Note: the PDK is modified. The flow below ran on ASAP7 with modified .lib files, in which the cells' delays, pin capacitances and power were randomly rescaled. The results are therefore not those of the original ASAP7. The other PDK files (.lef, .gds, wire RC) are unchanged.

<file path="src/rtl/store_pkg.sv">
// rtl/store_pkg.sv - shared codes and state encoding for the store path
package store_pkg;

  localparam logic [2:0] SB = 3'd0;
  localparam logic [2:0] SH = 3'd1;
  localparam logic [2:0] SW = 3'd2;

  typedef enum logic [1:0] {
    CAUSE_NONE     = 2'd0,
    CAUSE_MISALIGN = 2'd1,
    CAUSE_ILLEGAL  = 2'd2,
    CAUSE_TIMEOUT  = 2'd3
  } cause_e;

  typedef enum logic {
    IDLE = 1'b0,
    BUS  = 1'b1
  } state_e;

endpackage

</file>
<file path="src/rtl/store_unit_if.sv">
// rtl/store_unit_if.sv - pipeline store handshake and bus write signals
interface store_unit_if;

  logic        st_valid;
  logic        st_ready;
  logic [31:0] st_addr;
  logic [31:0] st_data;
  logic [2:0]  StoreSel;
  logic        st_done;
  logic        st_fault;
  logic [1:0]  st_fault_cause;
  logic        mem_req;
  logic [31:0] mem_addr;
  logic [31:0] mem_wdata;
  logic [3:0]  mem_wstrb;
  logic        mem_ack;

  modport slave (
    input  st_valid, st_addr, st_data, StoreSel, mem_ack,
    output st_ready, st_done, st_fault, st_fault_cause,
           mem_req, mem_addr, mem_wdata, mem_wstrb
  );

  modport master (
    output st_valid, st_addr, st_data, StoreSel, mem_ack,
    input  st_ready, st_done, st_fault, st_fault_cause,
           mem_req, mem_addr, mem_wdata, mem_wstrb
  );

endinterface

</file>
<file path="src/rtl/store_aligner.sv">
// rtl/store_aligner.sv - lane replication, byte strobes and legality flags for one store
module store_aligner
  import store_pkg::*;
(
  input  logic [1:0]  addr_lo,
  input  logic [31:0] data,
  input  logic [2:0]  sel,
  output logic [31:0] wdata,
  output logic [3:0]  wstrb,
  output logic        misaligned,
  output logic        illegal
);

  always_comb begin
    wdata      = data;
    wstrb      = 4'b0000;
    misaligned = 1'b0;
    illegal    = 1'b0;
    case (sel)
      SB: begin
        wdata = {4{data[7:0]}};
        wstrb = 4'b0001 << addr_lo;
      end
      SH: begin
        wdata      = {2{data[15:0]}};
        wstrb      = addr_lo[1] ? 4'b1100 : 4'b0011;
        misaligned = addr_lo[0];
      end
      SW: begin
        wstrb      = 4'b1111;
        misaligned = |addr_lo;
      end
      default: illegal = 1'b1;
    endcase
  end

endmodule

</file>
<file path="src/rtl/store_unit.sv">
// rtl/store_unit.sv - accepts pipeline stores and drives one word-aligned bus write each
module store_unit
  import store_pkg::*;
#(
  parameter int unsigned TIMEOUT_CYCLES = 255
) (
  input logic         clk,
  input logic         rst_n,
  store_unit_if.slave bus
);

  localparam int unsigned     CNT_W    = (TIMEOUT_CYCLES > 1) ? $clog2(TIMEOUT_CYCLES) : 1;
  localparam logic [CNT_W-1:0] CNT_LAST = CNT_W'(TIMEOUT_CYCLES - 1);

  state_e            state_q, state_d;
  logic [CNT_W-1:0]  cnt_q, cnt_d;
  logic [31:0]       addr_q, addr_d;
  logic [31:0]       wdata_q, wdata_d;
  logic [3:0]        wstrb_q, wstrb_d;
  logic              done_q, done_d;
  logic              fault_q, fault_d;
  cause_e            cause_q, cause_d;
  logic              ready_q, ready_d;

  logic [31:0]       al_wdata;
  logic [3:0]        al_wstrb;
  logic              al_misaligned;
  logic              al_illegal;
  logic              accept;
  logic              timeout;

  store_aligner u_aligner (
    .addr_lo    (bus.st_addr[1:0]),
    .data       (bus.st_data),
    .sel        (bus.StoreSel),
    .wdata      (al_wdata),
    .wstrb      (al_wstrb),
    .misaligned (al_misaligned),
    .illegal    (al_illegal)
  );

  assign accept  = bus.st_valid & ready_q;
  assign timeout = (cnt_q == CNT_LAST);

  always_ff @(posedge clk) begin
    if (!rst_n) state_q <= IDLE;
    else        state_q <= state_d;
  end

  always_comb begin
    state_d = state_q;
    case (state_q)
      IDLE: if (accept && !al_misaligned && !al_illegal) state_d = BUS;
      BUS:  if (bus.mem_ack || timeout) state_d = IDLE;
      default: state_d = IDLE;
    endcase
  end

  // ack on the timeout cycle is checked first, so it wins over the fault
  always_comb begin
    cnt_d   = cnt_q;
    addr_d  = addr_q;
    wdata_d = wdata_q;
    wstrb_d = wstrb_q;
    done_d  = 1'b0;
    fault_d = 1'b0;
    cause_d = CAUSE_NONE;
    ready_d = (state_d == IDLE);
    case (state_q)
      IDLE: begin
        if (accept) begin
          if (al_illegal) begin
            fault_d = 1'b1;
            cause_d = CAUSE_ILLEGAL;
          end else if (al_misaligned) begin
            fault_d = 1'b1;
            cause_d = CAUSE_MISALIGN;
          end else begin
            addr_d  = {bus.st_addr[31:2], 2'b00};
            wdata_d = al_wdata;
            wstrb_d = al_wstrb;
            cnt_d   = '0;
          end
        end
      end
      BUS: begin
        if (bus.mem_ack) begin
          done_d = 1'b1;
        end else if (timeout) begin
          fault_d = 1'b1;
          cause_d = CAUSE_TIMEOUT;
        end else begin
          cnt_d = cnt_q + CNT_W'(1);
        end
      end
      default: ;
    endcase
  end

  always_ff @(posedge clk) begin
    if (!rst_n) begin
      cnt_q   <= '0;
      addr_q  <= '0;
      wdata_q <= '0;
      wstrb_q <= '0;
      done_q  <= 1'b0;
      fault_q <= 1'b0;
      cause_q <= CAUSE_NONE;
      ready_q <= 1'b0;
    end else begin
      cnt_q   <= cnt_d;
      addr_q  <= addr_d;
      wdata_q <= wdata_d;
      wstrb_q <= wstrb_d;
      done_q  <= done_d;
      fault_q <= fault_d;
      cause_q <= cause_d;
      ready_q <= ready_d;
    end
  end

  assign bus.st_ready       = ready_q;
  assign bus.st_done        = done_q;
  assign bus.st_fault       = fault_q;
  assign bus.st_fault_cause = cause_q;
  assign bus.mem_req        = (state_q == BUS);
  assign bus.mem_addr       = addr_q;
  assign bus.mem_wdata      = wdata_q;
  assign bus.mem_wstrb      = wstrb_q;

endmodule

</file>
<file path="src/flat_wrapper.sv">
// flat-port wrapper written by rule: the top's interface ports become plain ports
module store_unit_flat import store_pkg::*;
#(
  parameter int unsigned TIMEOUT_CYCLES = 255
)
  (clk, rst_n, bus_st_valid, bus_st_addr, bus_st_data, bus_StoreSel, bus_mem_ack, bus_st_ready, bus_st_done, bus_st_fault, bus_st_fault_cause, bus_mem_req, bus_mem_addr, bus_mem_wdata, bus_mem_wstrb);
  store_unit_if bus_i ();
  input logic clk;
  input logic rst_n;
  input wire logic [$bits(bus_i.st_valid)-1:0] bus_st_valid;
  input wire logic [$bits(bus_i.st_addr)-1:0] bus_st_addr;
  input wire logic [$bits(bus_i.st_data)-1:0] bus_st_data;
  input wire logic [$bits(bus_i.StoreSel)-1:0] bus_StoreSel;
  input wire logic [$bits(bus_i.mem_ack)-1:0] bus_mem_ack;
  output wire logic [$bits(bus_i.st_ready)-1:0] bus_st_ready;
  output wire logic [$bits(bus_i.st_done)-1:0] bus_st_done;
  output wire logic [$bits(bus_i.st_fault)-1:0] bus_st_fault;
  output wire logic [$bits(bus_i.st_fault_cause)-1:0] bus_st_fault_cause;
  output wire logic [$bits(bus_i.mem_req)-1:0] bus_mem_req;
  output wire logic [$bits(bus_i.mem_addr)-1:0] bus_mem_addr;
  output wire logic [$bits(bus_i.mem_wdata)-1:0] bus_mem_wdata;
  output wire logic [$bits(bus_i.mem_wstrb)-1:0] bus_mem_wstrb;
  assign bus_i.st_valid = bus_st_valid;
  assign bus_i.st_addr = bus_st_addr;
  assign bus_i.st_data = bus_st_data;
  assign bus_i.StoreSel = bus_StoreSel;
  assign bus_i.mem_ack = bus_mem_ack;
  assign bus_st_ready = bus_i.st_ready;
  assign bus_st_done = bus_i.st_done;
  assign bus_st_fault = bus_i.st_fault;
  assign bus_st_fault_cause = bus_i.st_fault_cause;
  assign bus_mem_req = bus_i.mem_req;
  assign bus_mem_addr = bus_i.mem_addr;
  assign bus_mem_wdata = bus_i.mem_wdata;
  assign bus_mem_wstrb = bus_i.mem_wstrb;
  store_unit #(.TIMEOUT_CYCLES(TIMEOUT_CYCLES)) u_core (.clk(clk), .rst_n(rst_n), .bus(bus_i));
endmodule
</file>
<file path="config.mk">
export PLATFORM = asap7
export DESIGN_NAME = store_unit_flat
export DESIGN_NICKNAME = d
export VERILOG_FILES = /design/src/rtl/store_pkg.sv /design/src/rtl/store_unit_if.sv /design/src/rtl/store_aligner.sv /design/src/rtl/store_unit.sv /design/src/flat_wrapper.sv
export SDC_FILE = /design/constraint.sdc
export NUM_CORES = 1
export LEC_CHECK = 0
export ABC_AREA = 1
export BC_NLDM_LIB_FILES = /design/modified/asap7sc7p5t_AO_RVT_FF_nldm_211120.lib /design/modified/asap7sc7p5t_INVBUF_RVT_FF_nldm_220122.lib /design/modified/asap7sc7p5t_OA_RVT_FF_nldm_211120.lib /design/modified/asap7sc7p5t_SIMPLE_RVT_FF_nldm_211120.lib /design/modified/asap7sc7p5t_SEQ_RVT_FF_nldm_220123.lib
export BUFFER_PORTS_ARGS = -buffer_cell BUFx2_ASAP7_75t_R
export CAP_MARGIN = 20
export CORE_UTILIZATION = 35
export CORNER = BC
export DETAILED_ROUTE_END_ITERATION = 8
export GPL_ROUTABILITY_DRIVEN = 0
export PLACE_DENSITY_LB_ADDON = 0.08
export SYNTH_ARGS = -nofsm -noshare
export SYNTH_HDL_FRONTEND = slang
export SYNTH_SLANG_ARGS = --single-unit
</file>
<file path="constraint.sdc">
# times in ps, capacitances in fF
create_clock -name clk -period 350 [get_ports clk]
set_input_delay 0 -clock clk [delete_from_list [all_inputs] [get_ports clk]]
set_output_delay 0 -clock clk [all_outputs]
set_load 2 [all_outputs]
</file>
<file path="asap7_excerpts/config.mk">
# From asap7/config.mk (excerpt)
# A value set with ?= is a default, which the design's own settings replace.
export DONT_USE_CELLS          = *x1p*_ASAP7* *xp*_ASAP7*
export DONT_USE_CELLS          += SDF* ICG*
export IO_PLACER_H             ?= M4
export IO_PLACER_V             ?= M5
export PLACE_DENSITY ?= 0.60
export MIN_ROUTING_LAYER       ?= M2
export MIN_CLK_ROUTING_LAYER   ?= M4
export MAX_ROUTING_LAYER       ?= M7
</file>
<file path="asap7_excerpts/tech.lef">
# From asap7/lef/asap7_tech_1x_201209.lef (excerpt)
LAYER M1
  TYPE ROUTING ;
  DIRECTION VERTICAL ;
  PITCH 0.036 ;
  WIDTH 0.018 ;
END M1
LAYER M2
  TYPE ROUTING ;
  DIRECTION HORIZONTAL ;
  WIDTH 0.018 ;
  PITCH 0.045 0.036 ;
END M2
LAYER M3
  TYPE ROUTING ;
  DIRECTION VERTICAL ;
  PITCH 0.036 ;
  WIDTH 0.018 ;
END M3
LAYER M4
  TYPE ROUTING ;
  DIRECTION HORIZONTAL ;
  PITCH 0.048 ;
  WIDTH 0.024 ;
END M4
LAYER M5
  TYPE ROUTING ;
  DIRECTION VERTICAL ;
  PITCH 0.048 ;
  WIDTH 0.024 ;
END M5
LAYER M6
  TYPE ROUTING ;
  DIRECTION HORIZONTAL ;
  PITCH 0.064 ;
  WIDTH 0.032 ;
END M6
LAYER M7
  TYPE ROUTING ;
  DIRECTION VERTICAL ;
  PITCH 0.064 ;
  WIDTH 0.032 ;
  TYPE ROUTING ;
  DIRECTION VERTICAL ;
END M7
# From asap7/lef/asap7sc7p5t_28_R_1x_220121a.lef (excerpt)
SITE asap7sc7p5t
  CLASS CORE ;
  SIZE 0.054 BY 0.270 ;
END asap7sc7p5t
</file>
<file path="asap7_excerpts/setRC.tcl">
# From asap7/setRC.tcl (excerpt)
# Resistance in kohm and capacitance in fF, per um of wire. Final timing uses extracted values instead.
set_layer_rc -layer M2 -resistance 4.62311E-02 -capacitance 1.84542E-01
set_layer_rc -layer M3 -resistance 3.63251E-02 -capacitance 1.53955E-01
set_layer_rc -layer M4 -resistance 2.03083E-02 -capacitance 1.89434E-01
set_layer_rc -layer M5 -resistance 1.93005E-02 -capacitance 1.71593E-01
set_layer_rc -layer M6 -resistance 1.18619E-02 -capacitance 1.76146E-01
set_layer_rc -layer M7 -resistance 1.25311E-02 -capacitance 1.47030E-01
set_wire_rc -signal -resistance 3.23151E-02 -capacitance 1.73323E-01
set_wire_rc -clock -resistance 5.13971E-02 -capacitance 1.44549E-01
</file>
<file path="asap7_excerpts/modified/cells.lib">
/* Modified .lib (not the original ASAP7 values) */
/* Excerpt of the modified library that the flow read. It holds, for a selection of cell families,
   the type with the most instances after synthesis (run 1). It also covers part of the worst setup
   path after layout (run 1). Delay tables are given for some arcs of that path, cut to the rows and
   columns near its slews and loads. Of an arc's conditions, only those that set its delay on the
   path are kept. Further tables are examples, with their first few index points only. Units and
   nominal conditions, the same in each file, are given once. Other cells, attributes and tables are
   omitted. */
/* /design/modified/asap7sc7p5t_AO_RVT_FF_nldm_211120.lib (modified) */
library (asap7sc7p5t_AO_RVT_FF_nldm_211120) {
  delay_model : table_lookup;
  capacitive_load_unit (1,ff);
  leakage_power_unit : "1pW";
  time_unit : "1ps";
  voltage_unit : "1V";
  input_threshold_pct_fall : 50;
  input_threshold_pct_rise : 50;
  nom_voltage : 0.77;
  output_threshold_pct_fall : 50;
  output_threshold_pct_rise : 50;
  slew_lower_threshold_pct_fall : 10;
  slew_lower_threshold_pct_rise : 10;
  slew_upper_threshold_pct_fall : 90;
  slew_upper_threshold_pct_rise : 90;
  lu_table_template (delay_template_7x7_x1) {
    variable_1 : input_net_transition;
    variable_2 : total_output_net_capacitance;
  }
  power_lut_template (power_template_7x7_x1) {
    variable_1 : input_transition_time;
    variable_2 : total_output_net_capacitance;
  }
  cell (AOI21x1_ASAP7_75t_R) {
    area : 0.11664;
    leakage_power () {
      value : 121.189;
    }
    pin (Y) {
      direction : output;
      function : "(!A1 * !B) + (!A2 * !B)";
      timing () {
        related_pin : "B";
        timing_sense : negative_unate;
        timing_type : combinational;
        when : "(A1 * !A2)";
        cell_rise (delay_template_7x7_x1) {
          index_1 ("5, 10, 20");
          index_2 ("0.36, 0.72");
          values ( \
            "4.73921, 5.45346", \
            "5.79602, 6.5121", \
            "7.28417, 8.2399" \
          );
        }
      }
      internal_power () {
        related_pin : "B";
        when : "(!A1 * !A2)";
        rise_power (power_template_7x7_x1) {
          index_1 ("5, 10");
          index_2 ("0.36, 0.72, 1.44");
          values ( \
            "0.350784, 0.355949, 0.361316", \
            "0.344881, 0.347746, 0.3528" \
          );
        }
      }
    }
    pin (A1) {
      direction : input;
      capacitance : 1.41336;
    }
    pin (A2) {
      direction : input;
      capacitance : 1.24234;
    }
    pin (B) {
      direction : input;
      capacitance : 1.41545;
    }
  }
}
/* /design/modified/asap7sc7p5t_INVBUF_RVT_FF_nldm_220122.lib (modified) */
library (asap7sc7p5t_INVBUF_RVT_FF_nldm_211120) {
  lu_table_template (delay_template_7x7_x1) {
    variable_1 : input_net_transition;
    variable_2 : total_output_net_capacitance;
  }
  cell (BUFx2_ASAP7_75t_R) {
    area : 0.0729;
    leakage_power () {
      value : 101.765;
    }
    pin (Y) {
      direction : output;
      function : "A";
      timing () {
        related_pin : "A";
        timing_sense : positive_unate;
        timing_type : combinational;
        cell_fall (delay_template_7x7_x1) {
          index_1 ("10, 20, 40");
          index_2 ("1.44, 2.88");
          values ( \
            "9.0198, 10.3471", \
            "10.8952, 12.2276", \
            "13.7479, 15.158" \
          );
        }
      }
    }
    pin (A) {
      direction : input;
      capacitance : 0.525108;
    }
  }
  cell (INVx1_ASAP7_75t_R) {
    area : 0.04374;
    leakage_power () {
      value : 45.0104;
    }
    pin (Y) {
      direction : output;
      function : "!A";
    }
    pin (A) {
      direction : input;
      capacitance : 0.793111;
    }
  }
  cell (INVx2_ASAP7_75t_R) {
    area : 0.05832;
    pin (Y) {
      direction : output;
      function : "!A";
      timing () {
        related_pin : "A";
        timing_sense : negative_unate;
        timing_type : combinational;
        cell_fall (delay_template_7x7_x1) {
          index_1 ("10, 20");
          index_2 ("1.44, 2.88, 5.76");
          values ( \
            "5.5889, 7.70026, 11.1566", \
            "7.02784, 9.84565, 14.151" \
          );
        }
      }
    }
    pin (A) {
      direction : input;
      capacitance : 1.53172;
    }
  }
}
/* /design/modified/asap7sc7p5t_OA_RVT_FF_nldm_211120.lib (modified) */
library (asap7sc7p5t_OA_RVT_FF_nldm_211120) {
  lu_table_template (delay_template_7x7_x1) {
    variable_1 : input_net_transition;
    variable_2 : total_output_net_capacitance;
  }
  power_lut_template (power_template_7x7_x1) {
    variable_1 : input_transition_time;
    variable_2 : total_output_net_capacitance;
  }
  cell (OAI21x1_ASAP7_75t_R) {
    area : 0.11664;
    leakage_power () {
      value : 83.3329;
    }
    pin (Y) {
      direction : output;
      function : "(!A1 * !A2) + (!B)";
      timing () {
        related_pin : "A2";
        timing_sense : negative_unate;
        timing_type : combinational;
        cell_fall (delay_template_7x7_x1) {
          index_1 ("40, 80, 160");
          index_2 ("0.72, 1.44");
          values ( \
            "5.89767, 7.17918", \
            "7.12252, 8.76844", \
            "8.40582, 10.6144" \
          );
        }
      }
      internal_power () {
        related_pin : "B";
        when : "(!A1 * A2)";
        rise_power (power_template_7x7_x1) {
          index_1 ("5, 10, 20");
          index_2 ("0.72, 1.44, 2.88");
          values ( \
            "0.403498, 0.4113, 0.422151", \
            "0.39415, 0.398858, 0.408806", \
            "0.394262, 0.397835, 0.401558" \
          );
        }
      }
    }
    pin (A1) {
      direction : input;
      capacitance : 1.43748;
    }
    pin (A2) {
      direction : input;
      capacitance : 1.25155;
    }
    pin (B) {
      direction : input;
      capacitance : 1.59951;
    }
  }
}
/* /design/modified/asap7sc7p5t_SIMPLE_RVT_FF_nldm_211120.lib (modified) */
library (asap7sc7p5t_SIMPLE_RVT_FF_nldm_250407) {
  lu_table_template (delay_template_7x7) {
    variable_1 : input_net_transition;
    variable_2 : total_output_net_capacitance;
  }
  cell (AND3x1_ASAP7_75t_R) {
    area : 0.08748;
    cell_leakage_power : 92.2097;
    leakage_power () {
      value : 92.2097;
    }
    pin (Y) {
      direction : output;
      function : "(A * B * C)";
      timing () {
        related_pin : "A";
        timing_sense : positive_unate;
        timing_type : combinational;
        cell_fall (delay_template_7x7) {
          index_1 ("5, 10");
          index_2 ("1.44, 2.88");
          values ( \
            "9.01394, 11.5953", \
            "10.1999, 12.7937" \
          );
        }
      }
    }
    pin (A) {
      direction : input;
      capacitance : 0.56839;
    }
    pin (B) {
      direction : input;
      capacitance : 0.532829;
    }
    pin (C) {
      direction : input;
      capacitance : 0.561513;
    }
  }
  cell (NAND2x1_ASAP7_75t_R) {
    area : 0.08748;
    cell_leakage_power : 97.1203;
    leakage_power () {
      value : 97.1203;
    }
    pin (Y) {
      direction : output;
      function : "(!A) + (!B)";
      timing () {
        related_pin : "B";
        timing_sense : negative_unate;
        timing_type : combinational;
        cell_rise (delay_template_7x7) {
          index_1 ("10, 20, 40");
          index_2 ("5.76, 11.52, 23.04");
          values ( \
            "16.6547, 28.3787, 51.6888", \
            "19.2642, 31.0306, 54.3665", \
            "24.5526, 36.3847, 59.761" \
          );
        }
      }
    }
    pin (A) {
      direction : input;
      capacitance : 1.06819;
    }
    pin (B) {
      direction : input;
      capacitance : 1.06974;
    }
  }
  cell (NOR2x1_ASAP7_75t_R) {
    area : 0.08748;
    cell_leakage_power : 49.5427;
    leakage_power () {
      value : 49.5427;
    }
    pin (Y) {
      direction : output;
      function : "(!A * !B)";
      timing () {
        related_pin : "A";
        timing_sense : negative_unate;
        timing_type : combinational;
        cell_rise (delay_template_7x7) {
          index_1 ("5, 10");
          index_2 ("0.72, 1.44");
          values ( \
            "7.41358, 9.47765", \
            "8.74522, 10.8752" \
          );
        }
      }
    }
    pin (A) {
      direction : input;
      capacitance : 1.01318;
    }
    pin (B) {
      direction : input;
      capacitance : 1.0269;
    }
  }
  cell (OR2x2_ASAP7_75t_R) {
    area : 0.08748;
    cell_leakage_power : 151.655;
    leakage_power () {
      value : 151.655;
    }
    pin (Y) {
      direction : output;
      function : "(A) + (B)";
      timing () {
        related_pin : "A";
        timing_sense : positive_unate;
        timing_type : combinational;
        cell_rise (delay_template_7x7) {
          index_1 ("80, 160");
          index_2 ("23.04, 46.08, 92.16");
          values ( \
            "37.5416, 57.0484, 95.9674", \
            "42.5167, 62.0139, 100.97" \
          );
        }
      }
    }
    pin (A) {
      direction : input;
      capacitance : 0.562637;
    }
    pin (B) {
      direction : input;
      capacitance : 0.560601;
    }
  }
  cell (TIELOx1_ASAP7_75t_R) {
    area : 0.04374;
    cell_leakage_power : 2.16558;
    leakage_power () {
      value : 2.16558;
    }
    pin (L) {
      direction : output;
      function : "0";
    }
  }
  cell (XNOR2x2_ASAP7_75t_R) {
    area : 0.16038;
    cell_leakage_power : 223.829;
    leakage_power () {
      value : 223.829;
    }
    pin (Y) {
      direction : output;
      function : "(A * B) + (!A * !B)";
      timing () {
        related_pin : "A";
        timing_sense : non_unate;
        timing_type : combinational;
        cell_rise (delay_template_7x7) {
          index_1 ("5, 10, 20");
          index_2 ("1.44, 2.88");
          values ( \
            "15.1368, 16.792", \
            "15.9802, 17.6394", \
            "17.4564, 19.1134" \
          );
        }
      }
    }
    pin (A) {
      direction : input;
      capacitance : 0.974016;
    }
    pin (B) {
      direction : input;
      capacitance : 0.912906;
    }
  }
}
/* /design/modified/asap7sc7p5t_SEQ_RVT_FF_nldm_220123.lib (modified) */
library (asap7sc7p5t_SEQ_RVT_FF_nldm_220123) {
  lu_table_template (delay_template_7x7) {
    variable_1 : input_net_transition;
    variable_2 : total_output_net_capacitance;
  }
  power_lut_template (passive_power_template_7x1) {
    variable_1 : input_transition_time;
  }
  cell (DFFHQNx1_ASAP7_75t_R) {
    area : 0.2916;
    leakage_power () {
      value : 173.303;
    }
    pin (QN) {
      direction : output;
      function : "IQN";
      timing () {
        related_pin : "CLK";
        timing_sense : non_unate;
        timing_type : rising_edge;
        cell_rise (delay_template_7x7) {
          index_1 ("10, 20, 40");
          index_2 ("0.72, 1.44, 2.88, 5.76");
          values ( \
            "28.6155, 31.2816, 35.6985, 43.0995", \
            "30.6923, 33.3923, 37.8033, 45.1889", \
            "33.694, 36.3989, 40.8084, 48.1931" \
          );
        }
      }
    }
    pin (CLK) {
      direction : input;
      capacitance : 0.485469;
      internal_power () {
        when : "(!D * !QN)";
        fall_power (passive_power_template_7x1) {
          index_1 ("5, 10, 20");
          values ( \
            "0.759136, 0.753008, 0.747554" \
          );
        }
      }
    }
    pin (D) {
      direction : input;
      capacitance : 0.577855;
    }
    ff (IQN,IQNN) {
      clocked_on : "CLK";
      next_state : "!D";
    }
  }
}
</file>
(results with the modified .lib)
### Word-level counts from Yosys, hierarchy flattened

Cells that the tools add are included.

* register bits after elaboration: 80
* bits in latches: 0
* RAM bits: 0
* memory bits (read-only): 0
* output and inout port bits: 74
* logic and storage cells: 59
* memories: 0

* $add $sub $neg: 1
* $mul: 0
* div/mod/pow operators: 0
* $lt $le $gt $ge: 0
* eq/ne operators: 8
* shift-type cells: 1
* muxes and demuxes: 26
* bitwise logic cells: 4
* reduce and logical (&&, ||, !) cells: 10

Operators with widths (count)
* $pmux 32 s2: 1
* $mux 8: 5
* $pmux 8 s2: 1
* $pmux 4 s3: 1
* $mux 1: 9
* $add 8x1->8 const B: 1
* $eq 8x8->1 const B: 1
* $mux 2: 4
* $ne 2x2->1 const B: 4
* $pmux 1 s2: 3
* $reduce_and 5->1: 1
* $mux 4: 1
* $pmux 2 s2: 1
* $reduce_and 4->1: 1
* $shl 1x2->4 const A: 1
* $eq 3x1->1 const B: 1
* $eq 3x2->1 const B: 1
* $logic_not 3->1: 1
* $not 1->1: 3
* $reduce_or 3->1: 1
* $logic_and 1x1->1: 2
* $ne 2x1->1 const B: 1
* $reduce_and 2->1: 1
* $reduce_or 2->1: 1
* other kinds (3): 3

### Longest topological paths before layout

Gate-level depths: netlist (run 1).

* word-level depth: 8
* mapped depth: 11
* depth with buffers taken out: 7

### Cells and area by module

From an unflattened synthesis (run 1), not the netlist that was laid out.

* cells, all modules: 517
* area, all modules: 61.528 µm²

Modules (own cells, without submodules)
* store_unit: times used 1, cells each 399, area an instance 51.074 µm², seq. area each 23.328 µm²
* store_aligner: times used 1, cells each 118, area an instance 10.454 µm², seq. area each 0.000 µm²

### Least setup slack after synthesis (run 1)

Ideal clock, no wire load.

* path kind: register to register
* from: reg u_core.ready_q (netlist: u_core.bus.st_ready)
* to: reg u_core.wdata_q[24] (netlist: u_core.bus.mem_wdata[24])
* arrival: 120.5 ps
* required time: 338.0 ps
* setup slack: 217.4 ps
* stages on the path, launching flop included: 9
* buffers on the path: 2
* cell sequence: DFFHQNx1 -> INVx2 -> AND3x1 -> NAND2x1 -> OR2x2 -> BUFx2 -> BUFx3 -> OAI21x1 -> AND2x2

* word-level cells in the longest chain between the ends: 2

RTL lines
* from (decl): line store_unit.sv:23 `logic ready_q, ready_d;`
* from (signal assigned): line store_unit.sv:118 `ready_q <= ready_d;`
* $and 1x1->1: line store_unit.sv:42 `assign accept = bus.st_valid & ready_q;`
* $reduce_and 4->1 (no source line)
* to (signal assigned): line store_unit.sv:113 `wdata_q <= wdata_d;`
* to (decl): line store_unit.sv:18 `logic [31:0] wdata_q, wdata_d;`

Every way passes these cells.
A chain may end at the register's enable or synchronous reset.

### Worst setup path in the final report (run 1)

* from: reg u_core.ready_q (netlist: u_core.bus.st_ready)
* to: reg u_core.addr_q[16] (netlist: u_core.bus.mem_addr[16])

* word-level cells in the longest chain between the ends: 2

RTL lines
* $and 1x1->1: line store_unit.sv:42
* $reduce_and 4->1 (no source line)
* to (signal assigned): line store_unit.sv:112 `addr_q <= addr_d;`
* to (decl): line store_unit.sv:17 `logic [31:0] addr_q, addr_d;`

Every way passes these cells.

### Cells and area after synthesis (run 1), for the excerpt's cell types

Cells by type
* OAI21x1: count 81, area of all instances 9.448 µm²
* DFFHQNx1: count 80, area of all instances 23.328 µm²
* INVx1: count 80, area of all instances 3.499 µm²
* AOI21x1: count 54, area of all instances 6.299 µm²
* AND3x1: count 26, area of all instances 2.274 µm²
* BUFx2: count 20, area of all instances 1.458 µm²
* NAND2x1: count 14, area of all instances 1.225 µm²
* OR2x2: count 8, area of all instances 0.700 µm²
* XNOR2x2: count 6, area of all instances 0.962 µm²
* INVx2: count 4, area of all instances 0.233 µm²
* NOR2x1: count 2, area of all instances 0.175 µm²
* TIELOx1: count 1, area of all instances 0.044 µm²
* other types (13): count 77, area of all instances 8.821 µm²
* all cells: count 453, area of all instances 58.466 µm²

### Worst setup path after layout (run 1), arc by arc

Extracted parasitics: loads include the wires, and delays are computed at the effective capacitance, not at the whole load.

* path kind: register to register
* launch clock arrival: 27.8 ps

Arc by arc
* DFFHQNx1: timing arc CLK to QN, edges rise to rise, input wire delay 0.0 ps, input slew 11.8 ps, fanout 2, load capacitance 2.28 fF, cell delay 34.2 ps
* INVx2: timing arc A to Y, edges rise to fall, input wire delay 0.2 ps, input slew 18.4 ps, fanout 2, load capacitance 1.30 fF, cell delay 6.5 ps
* AND3x1: timing arc A to Y, edges fall to fall, input wire delay 0.1 ps, input slew 7.6 ps, fanout 2, load capacitance 2.49 fF, cell delay 11.4 ps
* NAND2x1: timing arc B to Y, edges fall to rise, input wire delay 0.2 ps, input slew 11.2 ps, fanout 14, load capacitance 21.38 fF, cell delay 47.3 ps
* OR2x2: timing arc A to Y, edges rise to rise, input wire delay 0.8 ps, input slew 107.5 ps, fanout 20, load capacitance 30.30 fF, cell delay 43.9 ps
* BUFx6f: timing arc A to Y, edges rise to rise, input wire delay 3.6 ps, input slew 64.8 ps, fanout 44, load capacitance 59.61 fF, cell delay 19.8 ps
* OAI21x1: timing arc A2 to Y, edges rise to fall, input wire delay 25.2 ps, input slew 85.4 ps, fanout 1, load capacitance 0.77 fF, cell delay 7.3 ps
* BUFx2: timing arc A to Y, edges fall to fall, input wire delay 0.1 ps, input slew 10.4 ps, fanout 1, load capacitance 1.60 fF, cell delay 9.2 ps
* AOI21x1: timing arc B to Y, edges fall to rise, input wire delay 0.2 ps, input slew 4.6 ps, fanout 1, load capacitance 0.62 fF, cell delay 5.1 ps
* BUFx2: timing arc A to Y, edges rise to rise, input wire delay 0.0 ps, input slew 14.1 ps, fanout 1, load capacitance 0.73 fF, cell delay 8.6 ps

* arrival: 251.6 ps
* required time: 372.6 ps
* setup slack: 121.0 ps

(results with the modified .lib)
==> reports/metrics.csv, run 1 <==
stage;metric;value;unit
timing;Final Hold Fails;0;
critical_path;Reg2Reg Launch Point;u_core.bus.st_ready;
clock_network;post-CTS sizing;0;
global_routing;global-route wire length before repair;2.253;mm
clock_network;CTS Buf Count;9;
floorplanning;die area;222.7;µm²
synth;most frequent cells after synthesis;OAI21x1 (81), DFFHQNx1 (80), INVx1 (80);
power;Power Dens Cells;9271;nW/µm²
placement;port bufs;142;
timing;final period utilization;0.6543;
route;Via density;5.780;
clock_network;root buffer cell;BUFx4;
clock_network;Clock Pin Slew Worst Setup and Hold Paths;14;ps
route;M4 WL;98;µm
critical_path;CP endpoint kind;flip-flop;
timing;Pins Over Slew Limit;0;
timing;Fin Setup TNS;0;ps
route;final WL;1.431;mm
placement;pre-CTS WS;146.2;ps
timing;worst hold slack;0.09989;ps
finish;post-route cell area;87.12;µm²
finish;Layout Nets;861;
power;Comb pwr share;0.211;
synth;#FFs+latches synth;80;
clock_network;Skew-Pair Late Insertion Delay;28;ps
timing;Slew @ Worst Pin;120.5;ps
critical_path;worst-path fanout max;44;
timing;unrepaired setup endpoints after global routing;no;
critical_path;Worst setup startpoint;u_core.bus.st_ready;
synth;Avg Cell Area, Syn;0.1291;µm²
clock_network;Setup Buffers After CTS;0;
route;M3 wire len;666;µm
floorplanning;Initial Util;0.3585;
route;1st-iter DRT viols;113;
critical_path;WP data required;373;ps
finish;area delta synth->final;49.00;%
critical_path;Startpoint Class;flip-flop;
finish;post-route insts no fill;889;
hold_path;Hold Crit Start;rst_n;
hold_path;Hold Crit Class;primary input to flip-flop;
clock_network;Hold-fix buffers, CTS;139;
placement;hpwl dp;1.022;mm
placement;Post-DP Area;69.36;µm²
clock_network;Longest Clk Path Bufs;2;
power;P_int;569.9;µW
route;Pre-Repair DR Iteration Count;4;
power;switching share of power;0.2943;
global_routing;largest net degree at the start of global routing;45;
power;Sequential Power Share;0.482;
synth;Synth area leader;DFFHQNx1;
synth;Synth Flop Type;DFFHQNx1;
synth;Yosys cell types;25;
clock_network;CTS tree;done;
synth;ranking of synthesized cells by area;DFFHQNx1 (40%), OAI21x1 (16%), AOI21x1 (11%), INVx1 (6.0%), AND3x1 (3.9%);
placement;Inst Count DP;660;
timing;# setup viols final;0;
synth;Seq/Total Area, Yosys;0.3990;
route;wire per inst;1.610;µm
floorplanning;row cnt;47;
floorplanning;Core Area;163.1;µm²
floorplanning;I/O Pins;145;
timing;Achievable Freq;4367;MHz
power;clock power share;0.307;
finish;share of layout cells above drive strength 1;0.5233;
run;Max-Cap Viols;0;
power;Switching Power;237.7;µW
timing;crit path setup slack, layout;121.0;ps
floorplanning;Die Wd;14.92;µm
timing;Worst Skew;1.806;ps
finish;Ant. Diodes;0;
timing;worst rel slew slack;0.6236;
synth;Post-Syn Area;58.47;µm²
synth;library cell with the highest instance count after synthesis;OAI21x1;
global_routing;GRT Overall Usage;0.07786;
global_routing;vias in the first global route;4846;
route;via count;5138;
power;worst vdd ir;2.994;mV
hold_path;hold path depth;4;
synth;Syn. warnings;1;
status;outcome;complete, no violations;
timing;crit path time final;229.0;ps
power;Pleak;0.05997;µW
route;Post-DRT Antenna Nets;0;
synth;Syn Inst Count;453;
critical_path;FF-to-FF path depth;9;
critical_path;Setup CP Type;flip-flop to flip-flop;
synth;area fraction of the dominant cell type after synthesis;0.3990;
critical_path;CP arrival;252;ps
synth;share of async-settable or async-resettable flops after synthesis;0;
route;DRC Markers;0;
route;wl on M2;566;µm
floorplanning;Die Y;14.92;µm
clock_network;CTS sink cnt;80;
clock_network;htree depth;3;
global_routing;GRT overflow;0;
==> flip-flops by register name, indices dropped and copies added, names as in the netlist <==
| register | cells |
|---|---|
| u_core.bus.st_ready | 1 |
| u_core.bus.mem_addr | 30 |
| u_core.bus.mem_wstrb | 4 |
| u_core.bus.st_done | 1 |
| u_core.bus.st_fault_cause | 2 |
| u_core.bus.mem_wdata | 32 |
| u_core.bus.mem_req | 1 |
| u_core.cnt_q | 8 |
| u_core.bus.st_fault | 1 |
==> cell usage in the layout (no fill, tap or decap), drive strengths merged, types with 4 or more instances in the layout <==
cell / count
AOI211: 8
NAND2: 14
OA21: 7
BUF: 371
AND2: 13
XNOR2: 6
AND3: 26
OR2: 8
OAI22: 9
INV: 89
OR4: 4
DFFHQN: 80
OAI21: 81
AOI21: 54
AO21: 16
==> path summary, 6_finish.rpt <==
path,end,slack [ps]
worst max-delay path,u_core.bus.mem_addr[16],121
worst min-delay path,u_core.bus.mem_wstrb[2],0.1
worst max register to register,u_core.bus.mem_addr[16],121
worst min register to register,u_core.bus.mem_wdata[13],29
==> layout make-up <==
class	instances	area (µm²)
tie	2	0.08748
clock inverter	5	0.4374
clock buffer	11	1.793
tap	94	2.741
timing repair buffer	360	26.67
multi-input combinational	253	28.33
fill	885	75.98
inverter	84	3.732
sequential	80	23.33
==> kinds of logic after synthesis <==
family                 after synthesis  share of synthesized area
flip-flops                          80                     0.3990
AO/OA/AOI/OAI                      175                     0.3519
XOR/XNOR                             6                    0.01646
other                                1                  0.0007481
AND/OR/NAND/NOR                     72                     0.1162
buffers and inverters              119                     0.1157
==> power groups by stage <==
stage	logic [µW]	registers [µW]	clock network, µW
after floorplan	91.0	400	0
after global placement	129	401	0
after detailed placement	128	401	0
after CTS	154	390	252
after global routing	178	390	262
final	170	390	248
==> through the flow <==
step,util,total power (µW)
5_1_grt,0.5342,830.2
4_1_cts,0.5011,796.3
6_report,0.5342,807.6
2_1_floorplan,-,490.9
3_3_place_gp,0.4233,529.7
3_5_place_dp,0.4253,528.8
==> per-layer routing <==
metal | vias up | track usage | part of all wire
M7 | - | 0 | 0
M6 | 0 | 0 | 0
M5 | 0 | 0.04054 | 0.070
M4 | 97 | 0.02141 | 0.068
M3 | 248 | 0.1463 | 0.47
M2 | 2648 | 0.1735 | 0.40
M1 | 2145 | - | -
==> worst max-delay path: stages, from the launching register on <==
cell and delay, ps:
DFFHQNx1 34, INVx2 7, AND3x1 11, NAND2x1 47
OR2x2 44, BUFx6f 20, OAI21x1 7, BUFx2 9
AOI21x1 5, BUFx2 9
Note: power is estimated with default switching activity, not from simulation.
==> run 2, diff against run 1 <==
- clock period: 350 -> 200 ps (I/O delays scaled with it)
(results with the modified .lib)
==> run 2 against run 1 <==
Against the previous run: flip-flop and latch count did not move; maximum frequency rose by 51%; largest cell class unchanged; highest routed layer unchanged; via count up 1.2%.
==> reports/metrics.csv, run 2 (synthesis results as in run 1) <==
stage;metric;value;unit;change
finish;fill cell count;908;;+2.6%
finish;commonest non-fill, non-tap cells in the layout;BUFx2 (358), OAI21x1 (81), INVx1 (80), DFFHQNx1 (80), AOI21x1 (54);;
timing;Fin Setup TNS;0;ps;unchanged
power;worst vdd ir;3.632;mV;+21%
clock_network;CTS sink cnt;80;;unchanged
finish;max FFs per register;32;;unchanged
global_routing;vias in the first global route;4955;;+2.2%
global_routing;GRT Overall Usage;0.07934;;+0.001477
timing;# setup viols final;0;;unchanged
route;final WL;1.468;mm;+2.6%
finish;post-route insts no fill;898;;+1.0%
route;via count;5200;;+1.2%
route;Via density;5.791;;+0.19%
clock_network;root buffer cell;BUFx4;;
power;Power Dens Cells;15510;nW/µm²;+67%
route;Pre-Repair DR Iteration Count;3;;-1
route;1st-iter DRT viols;62;;-45%
finish;area delta synth->final;49.50;%;
floorplanning;I/O Pins;145;;unchanged
timing;Achievable Freq;6604;MHz;+51%
finish;Layout Nets;870;;+1.0%
run;Max-Cap Viols;0;;unchanged
clock_network;Clock Pin Slew Worst Setup and Hold Paths;12;ps;-2 ps
critical_path;Setup CP Type;flip-flop to flip-flop;;
global_routing;largest net degree at the start of global routing;29;;-36%
status;outcome;complete, no violations;;
critical_path;CP endpoint kind;flip-flop;;
route;DRC Markers;0;;unchanged
clock_network;Skew-Pair Late Insertion Delay;28;ps;about the same
timing;Final Hold Fails;0;;unchanged
timing;crit path time final;151.4;ps;-77.57 ps
critical_path;CP arrival;174;ps;-77 ps
floorplanning;Core Area;163.1;µm²;unchanged
critical_path;WP data required;223;ps;-150 ps
finish;share of layout cells above drive strength 1;0.5286;;+0.005337
placement;hpwl dp;1.027;mm;+0.41%
floorplanning;row cnt;47;;unchanged
floorplanning;Die Wd;14.92;µm;unchanged
timing;final period utilization;0.7572;;+0.1029
route;wire per inst;1.635;µm;+1.6%
clock_network;Longest Clk Path Bufs;2;;unchanged
timing;Pins Over Slew Limit;0;;unchanged
timing;unrepaired setup endpoints after global routing;no;;
placement;port bufs;142;;unchanged
clock_network;CTS Buf Count;9;;unchanged
floorplanning;die area;222.7;µm²;unchanged
global_routing;GRT overflow;0;;unchanged
critical_path;worst-path fanout max;17;;-61%
timing;worst rel slew slack;0.7710;;+0.1474
power;Pleak;0.06049;µW;+0.86%
critical_path;Startpoint Class;flip-flop;;
finish;Ant. Diodes;0;;unchanged
finish;leading cell type in the layout, fill and taps excluded;BUFx2;;
clock_network;htree depth;3;;unchanged
timing;Worst Skew;2.153;ps;+0.3464 ps
placement;Inst Count DP;668;;+1.2%
floorplanning;Initial Util;0.3585;;unchanged
route;Post-DRT Antenna Nets;0;;unchanged
floorplanning;Die Y;14.92;µm;unchanged
hold_path;Hold Crit Class;primary input to flip-flop;;
power;total power;1355;µW;+68%
timing;Slew @ Worst Pin;73.29;ps;-47.16 ps
global_routing;global-route wire length before repair;2.281;mm;+1.2%
clock_network;post-CTS sizing;0;;unchanged
clock_network;CTS tree;done;;
[run 2: layer usage]
layer  vias to the layer above  track usage  routed length (µm)
M1                        2163            -                   -
M2                        2687       0.1715                 572
M3                         248       0.1534                 701
M4                         102      0.02580                 101
M5                           0      0.03762                  93
M6                           0            0                   0
M7                           -            0                   0
[run 2: repair_timing]
| item | in CTS | in global routing |
|---|---|---|
| hold buffers | 139 | 75 |
| setup buffers | 0 | 0 |
| endpoints found under the hold margin | 71 | 35 |
[run 2: final cells by class]
class | count | area (µm²) | share of cell area
Clock buffer | 13 | 1.618 | 0.01852
Inverter | 84 | 3.732 | 0.04270
Multi-Input combinational cell | 253 | 28.33 | 0.3241
Tie cell | 2 | 0.08748 | 0.001001
Timing Repair Buffer | 369 | 27.32 | 0.3126
Sequential cell | 80 | 23.33 | 0.2669
Tap cell | 94 | 2.741 | 0.03136
Clock inverter | 3 | 0.2479 | 0.002836
[run 2: worst max-delay path, stage by stage (launching register included)]
cell and delay, ps:
DFFHQNx1 33, INVx2 7, AND3x1 17, NAND2x1 7, OR2x2 23, BUFx3 21
OAI21x1 7, BUFx2 9, AOI21x1 4, BUFx2 8
[run 2: worst paths after layout]
| path | from | end | slack, ps | depth (start not counted) |
|---|---|---|---|---|
| worst min-delay path | rst_n | u_core.bus.mem_wdata[22] | 2 | 4 |
| worst min register to register | u_core.bus.mem_wdata[13] | u_core.bus.mem_wdata[13] | 29 | 1 |
| worst max-delay path | u_core.bus.st_ready | u_core.bus.mem_addr[16] | 49 | 9 |
| worst max register to register | u_core.bus.st_ready | u_core.bus.mem_addr[16] | 49 | 9 |
[run 2: power by group]
group | switching [µW] | internal, µW | leakage (µW)
Sequential | 18.6 | 664 | 0.0151
Clock | 216 | 159 | 0.00179
Combinational | 164 | 134 | 0.0436
[run 2: metrics by stage]
stage	util	hold WS (ps)	worst slack (ps)	area, µm²
6_report	0.5359	1.672	48.57	87.41
5_1_grt	0.5359	1.090	45.15	87.41
4_1_cts	0.5024	-20.72	52.84	81.94
3_5_place_dp	0.4288	7.637	65.41	69.94
3_3_place_gp	0.4288	7.449	66.47	69.94
2_1_floorplan	-	-0.7889	67.44	58.51
==> run 3, diff against run 2 <==
- clock period: 200 -> 130 ps (I/O delays scaled with it)
(results with the modified .lib)
==> run 3 against run 2 <==
Against the previous run: register-to-register slack got worse by 46 ps; first-iteration DRC count grew 24%; die area did not move; final cell count is 2.0% higher; clock skew is 0.35 ps lower; highest routed layer unchanged.
==> reports/metrics.csv, run 3 (synthesis results as in run 1) <==
stage;metric;value;unit;change
status;outcome;complete, no violations;;
clock_network;Skew-Pair Late Insertion Delay;28;ps;about the same
floorplanning;row cnt;47;;unchanged
global_routing;largest net degree at the start of global routing;23;;-21%
finish;Ant. Diodes;0;;unchanged
floorplanning;Die Wd;14.92;µm;unchanged
route;Post-DRT Antenna Nets;0;;unchanged
critical_path;FF-to-FF path depth;9;;unchanged
timing;Pins Over Slew Limit;0;;unchanged
clock_network;root buffer cell;BUFx4;;
placement;hpwl dp;1.064;mm;+3.6%
power;Pleak;0.06424;µW;+6.2%
placement;port bufs;142;;unchanged
critical_path;Reg2Reg Launch Point;u_core.bus.st_ready;;
clock_network;htree depth;3;;unchanged
critical_path;R2R Setup Slk;3;ps;-46 ps
critical_path;CP arrival;149;ps;-25 ps
finish;area delta synth->final;53.42;%;
timing;crit path time final;127.4;ps;-24.01 ps
timing;unrepaired setup endpoints after global routing;yes;;
timing;final period utilization;0.9802;;+0.2230
critical_path;Startpoint Class;flip-flop;;
route;Pre-Repair DR Iteration Count;4;;+1
critical_path;Worst setup startpoint;u_core.bus.st_ready;;
timing;Slew @ Worst Pin;42.41;ps;-30.88 ps
clock_network;CTS sink cnt;80;;unchanged
floorplanning;Die Y;14.92;µm;unchanged
power;worst vdd ir;5.868;mV;+62%
timing;Worst Skew;1.801;ps;-0.3518 ps
timing;# setup viols final;0;;unchanged
placement;Post-DP Area;72.29;µm²;+3.4%
clock_network;Clock Pin Slew Worst Setup and Hold Paths;11;ps;about the same
clock_network;Longest Clk Path Bufs;2;;unchanged
floorplanning;I/O Pins;145;;unchanged
run;Max-Cap Viols;0;;unchanged
clock_network;CTS tree;done;;
timing;Achievable Freq;7848;MHz;+19%
finish;commonest non-fill, non-tap cells in the layout;BUFx2 (350), OAI21x1 (81), INVx1 (80), DFFHQNx1 (80), AOI21x1 (54);;
critical_path;CP endpoint;u_core.bus.mem_addr[11];;
route;1st-iter DRT viols;77;;+24%
route;DRC Markers;0;;unchanged
critical_path;Setup CP Type;flip-flop to flip-flop;;
timing;Final Hold Fails;0;;unchanged
finish;max FFs per register;32;;unchanged
finish;Layout Nets;888;;+2.1%
clock_network;CTS Buf Count;9;;unchanged
global_routing;GRT Overall Usage;0.08076;;+0.001424
route;wire per inst;1.644;µm;+0.57%
global_routing;GRT overflow;0;;unchanged
global_routing;global-route wire length before repair;2.320;mm;+1.7%
finish;fill cell count;845;;-6.9%
timing;worst hold slack;0.1943;ps;-1.477 ps
timing;worst rel slew slack;0.8675;;+0.09650
critical_path;WP data required;152;ps;-71 ps
finish;post-route cell area;89.70;µm²;+2.6%
route;via count;5294;;+1.8%
floorplanning;Initial Util;0.3585;;unchanged
floorplanning;Core Area;163.1;µm²;unchanged
finish;share of layout cells above drive strength 1;0.5414;;+0.01276
hold_path;Hold Crit Class;primary input to flip-flop;;
power;Power Dens Cells;23230;nW/µm²;+50%
route;final WL;1.506;mm;+2.6%
critical_path;worst-path fanout max;12;;-5
critical_path;worst r2r dst;u_core.bus.mem_addr[11];;
finish;leading cell type in the layout, fill and taps excluded;BUFx2;;
global_routing;vias in the first global route;5043;;+1.8%
floorplanning;die area;222.7;µm²;unchanged
critical_path;CP endpoint kind;flip-flop;;
route;Via density;5.779;;-0.19%
## run 3: cell types whose count changed in the layout (fill, tap and decap cells not counted), moves of 2 or more
cell,before,now
BUFx2,358,350
BUFx3,9,23
BUFx4f,1,3
BUFx6f,4,12
INVx2,4,7
## run 3: metal layers
layer | track usage | routed length, µm
M2 | 0.1745 | 581
M4 | 0.02668 | 115
M7 | 0 | 0
M6 | 0 | 0
M3 | 0.1549 | 711
M5 | 0.03963 | 97
## run 3: layout make-up
type	count	area, µm²	share of cell area
Clock buffer	11	1.473	0.01642
Clock inverter	5	0.3208	0.003576
Inverter	84	3.732	0.04161
Multi-Input combinational cell	253	28.50	0.3178
Sequential cell	80	23.33	0.2601
Tap cell	94	2.741	0.03056
Tie cell	2	0.08748	0.0009753
Timing Repair Buffer	387	29.51	0.3290
## run 3: power by group
group          total [µW]  switching (µW)  internal, µW
sequential           1050            28.3          1020
clock                 560             328           232
combinational         474             258           216
## run 3: worst min path at each step
stage | slack [ps] | startpoint | cells past startpoint | to
2_1_floorplan | -0.8 | bus_mem_ack | 1 | u_core.bus.st_done
3_3_place_gp | 7 | bus_st_addr[17] | 3 | u_core.bus.mem_addr[17]
3_5_place_dp | 7 | bus_st_addr[2] | 3 | u_core.bus.mem_addr[2]
4_1_cts | -11 | bus_st_data[22] | 4 | u_core.bus.mem_wdata[22]
5_1_grt | -0.08 | bus_st_data[7] | 6 | u_core.bus.mem_wdata[7]
6_report | 0.2 | bus_st_data[6] | 6 | u_core.bus.mem_wdata[6]
## run 3: critical path, stage by stage, from the launching register on
cell,delay (ps)
DFFHQNx1,34
INVx2,7
AND3x4,14
NAND2x2,7
OR2x2,12
BUFx6f,9
BUFx6f,12
OAI21x1,5
BUFx2,8
AOI21x1,6
## run 3: per-stage QoR
stage	instances	utilization	setup TNS, ps	setup WS (ps)	total power [µW]
after global placement	690	0.4432	0	9.411	1438
final	916	0.5500	0	2.573	2084
after global routing	916	0.5500	-1.562	-0.5301	2149
after detailed placement	690	0.4432	0	7.272	1439
after CTS	848	0.5177	0	0.2214	2058
after floorplan	454	-	0	1.448	1322
## run 3: repair_timing
| item | 4_1_cts | 5_1_grt |
|---|---|---|
| setup buffers | 0 | 2 |
| endpoints found under the setup margin | 0 | 7 |
| resized for setup | 0 | 7 |
| hold buffers | 142 | 66 |
| hold endpoints to repair | 72 | 51 |
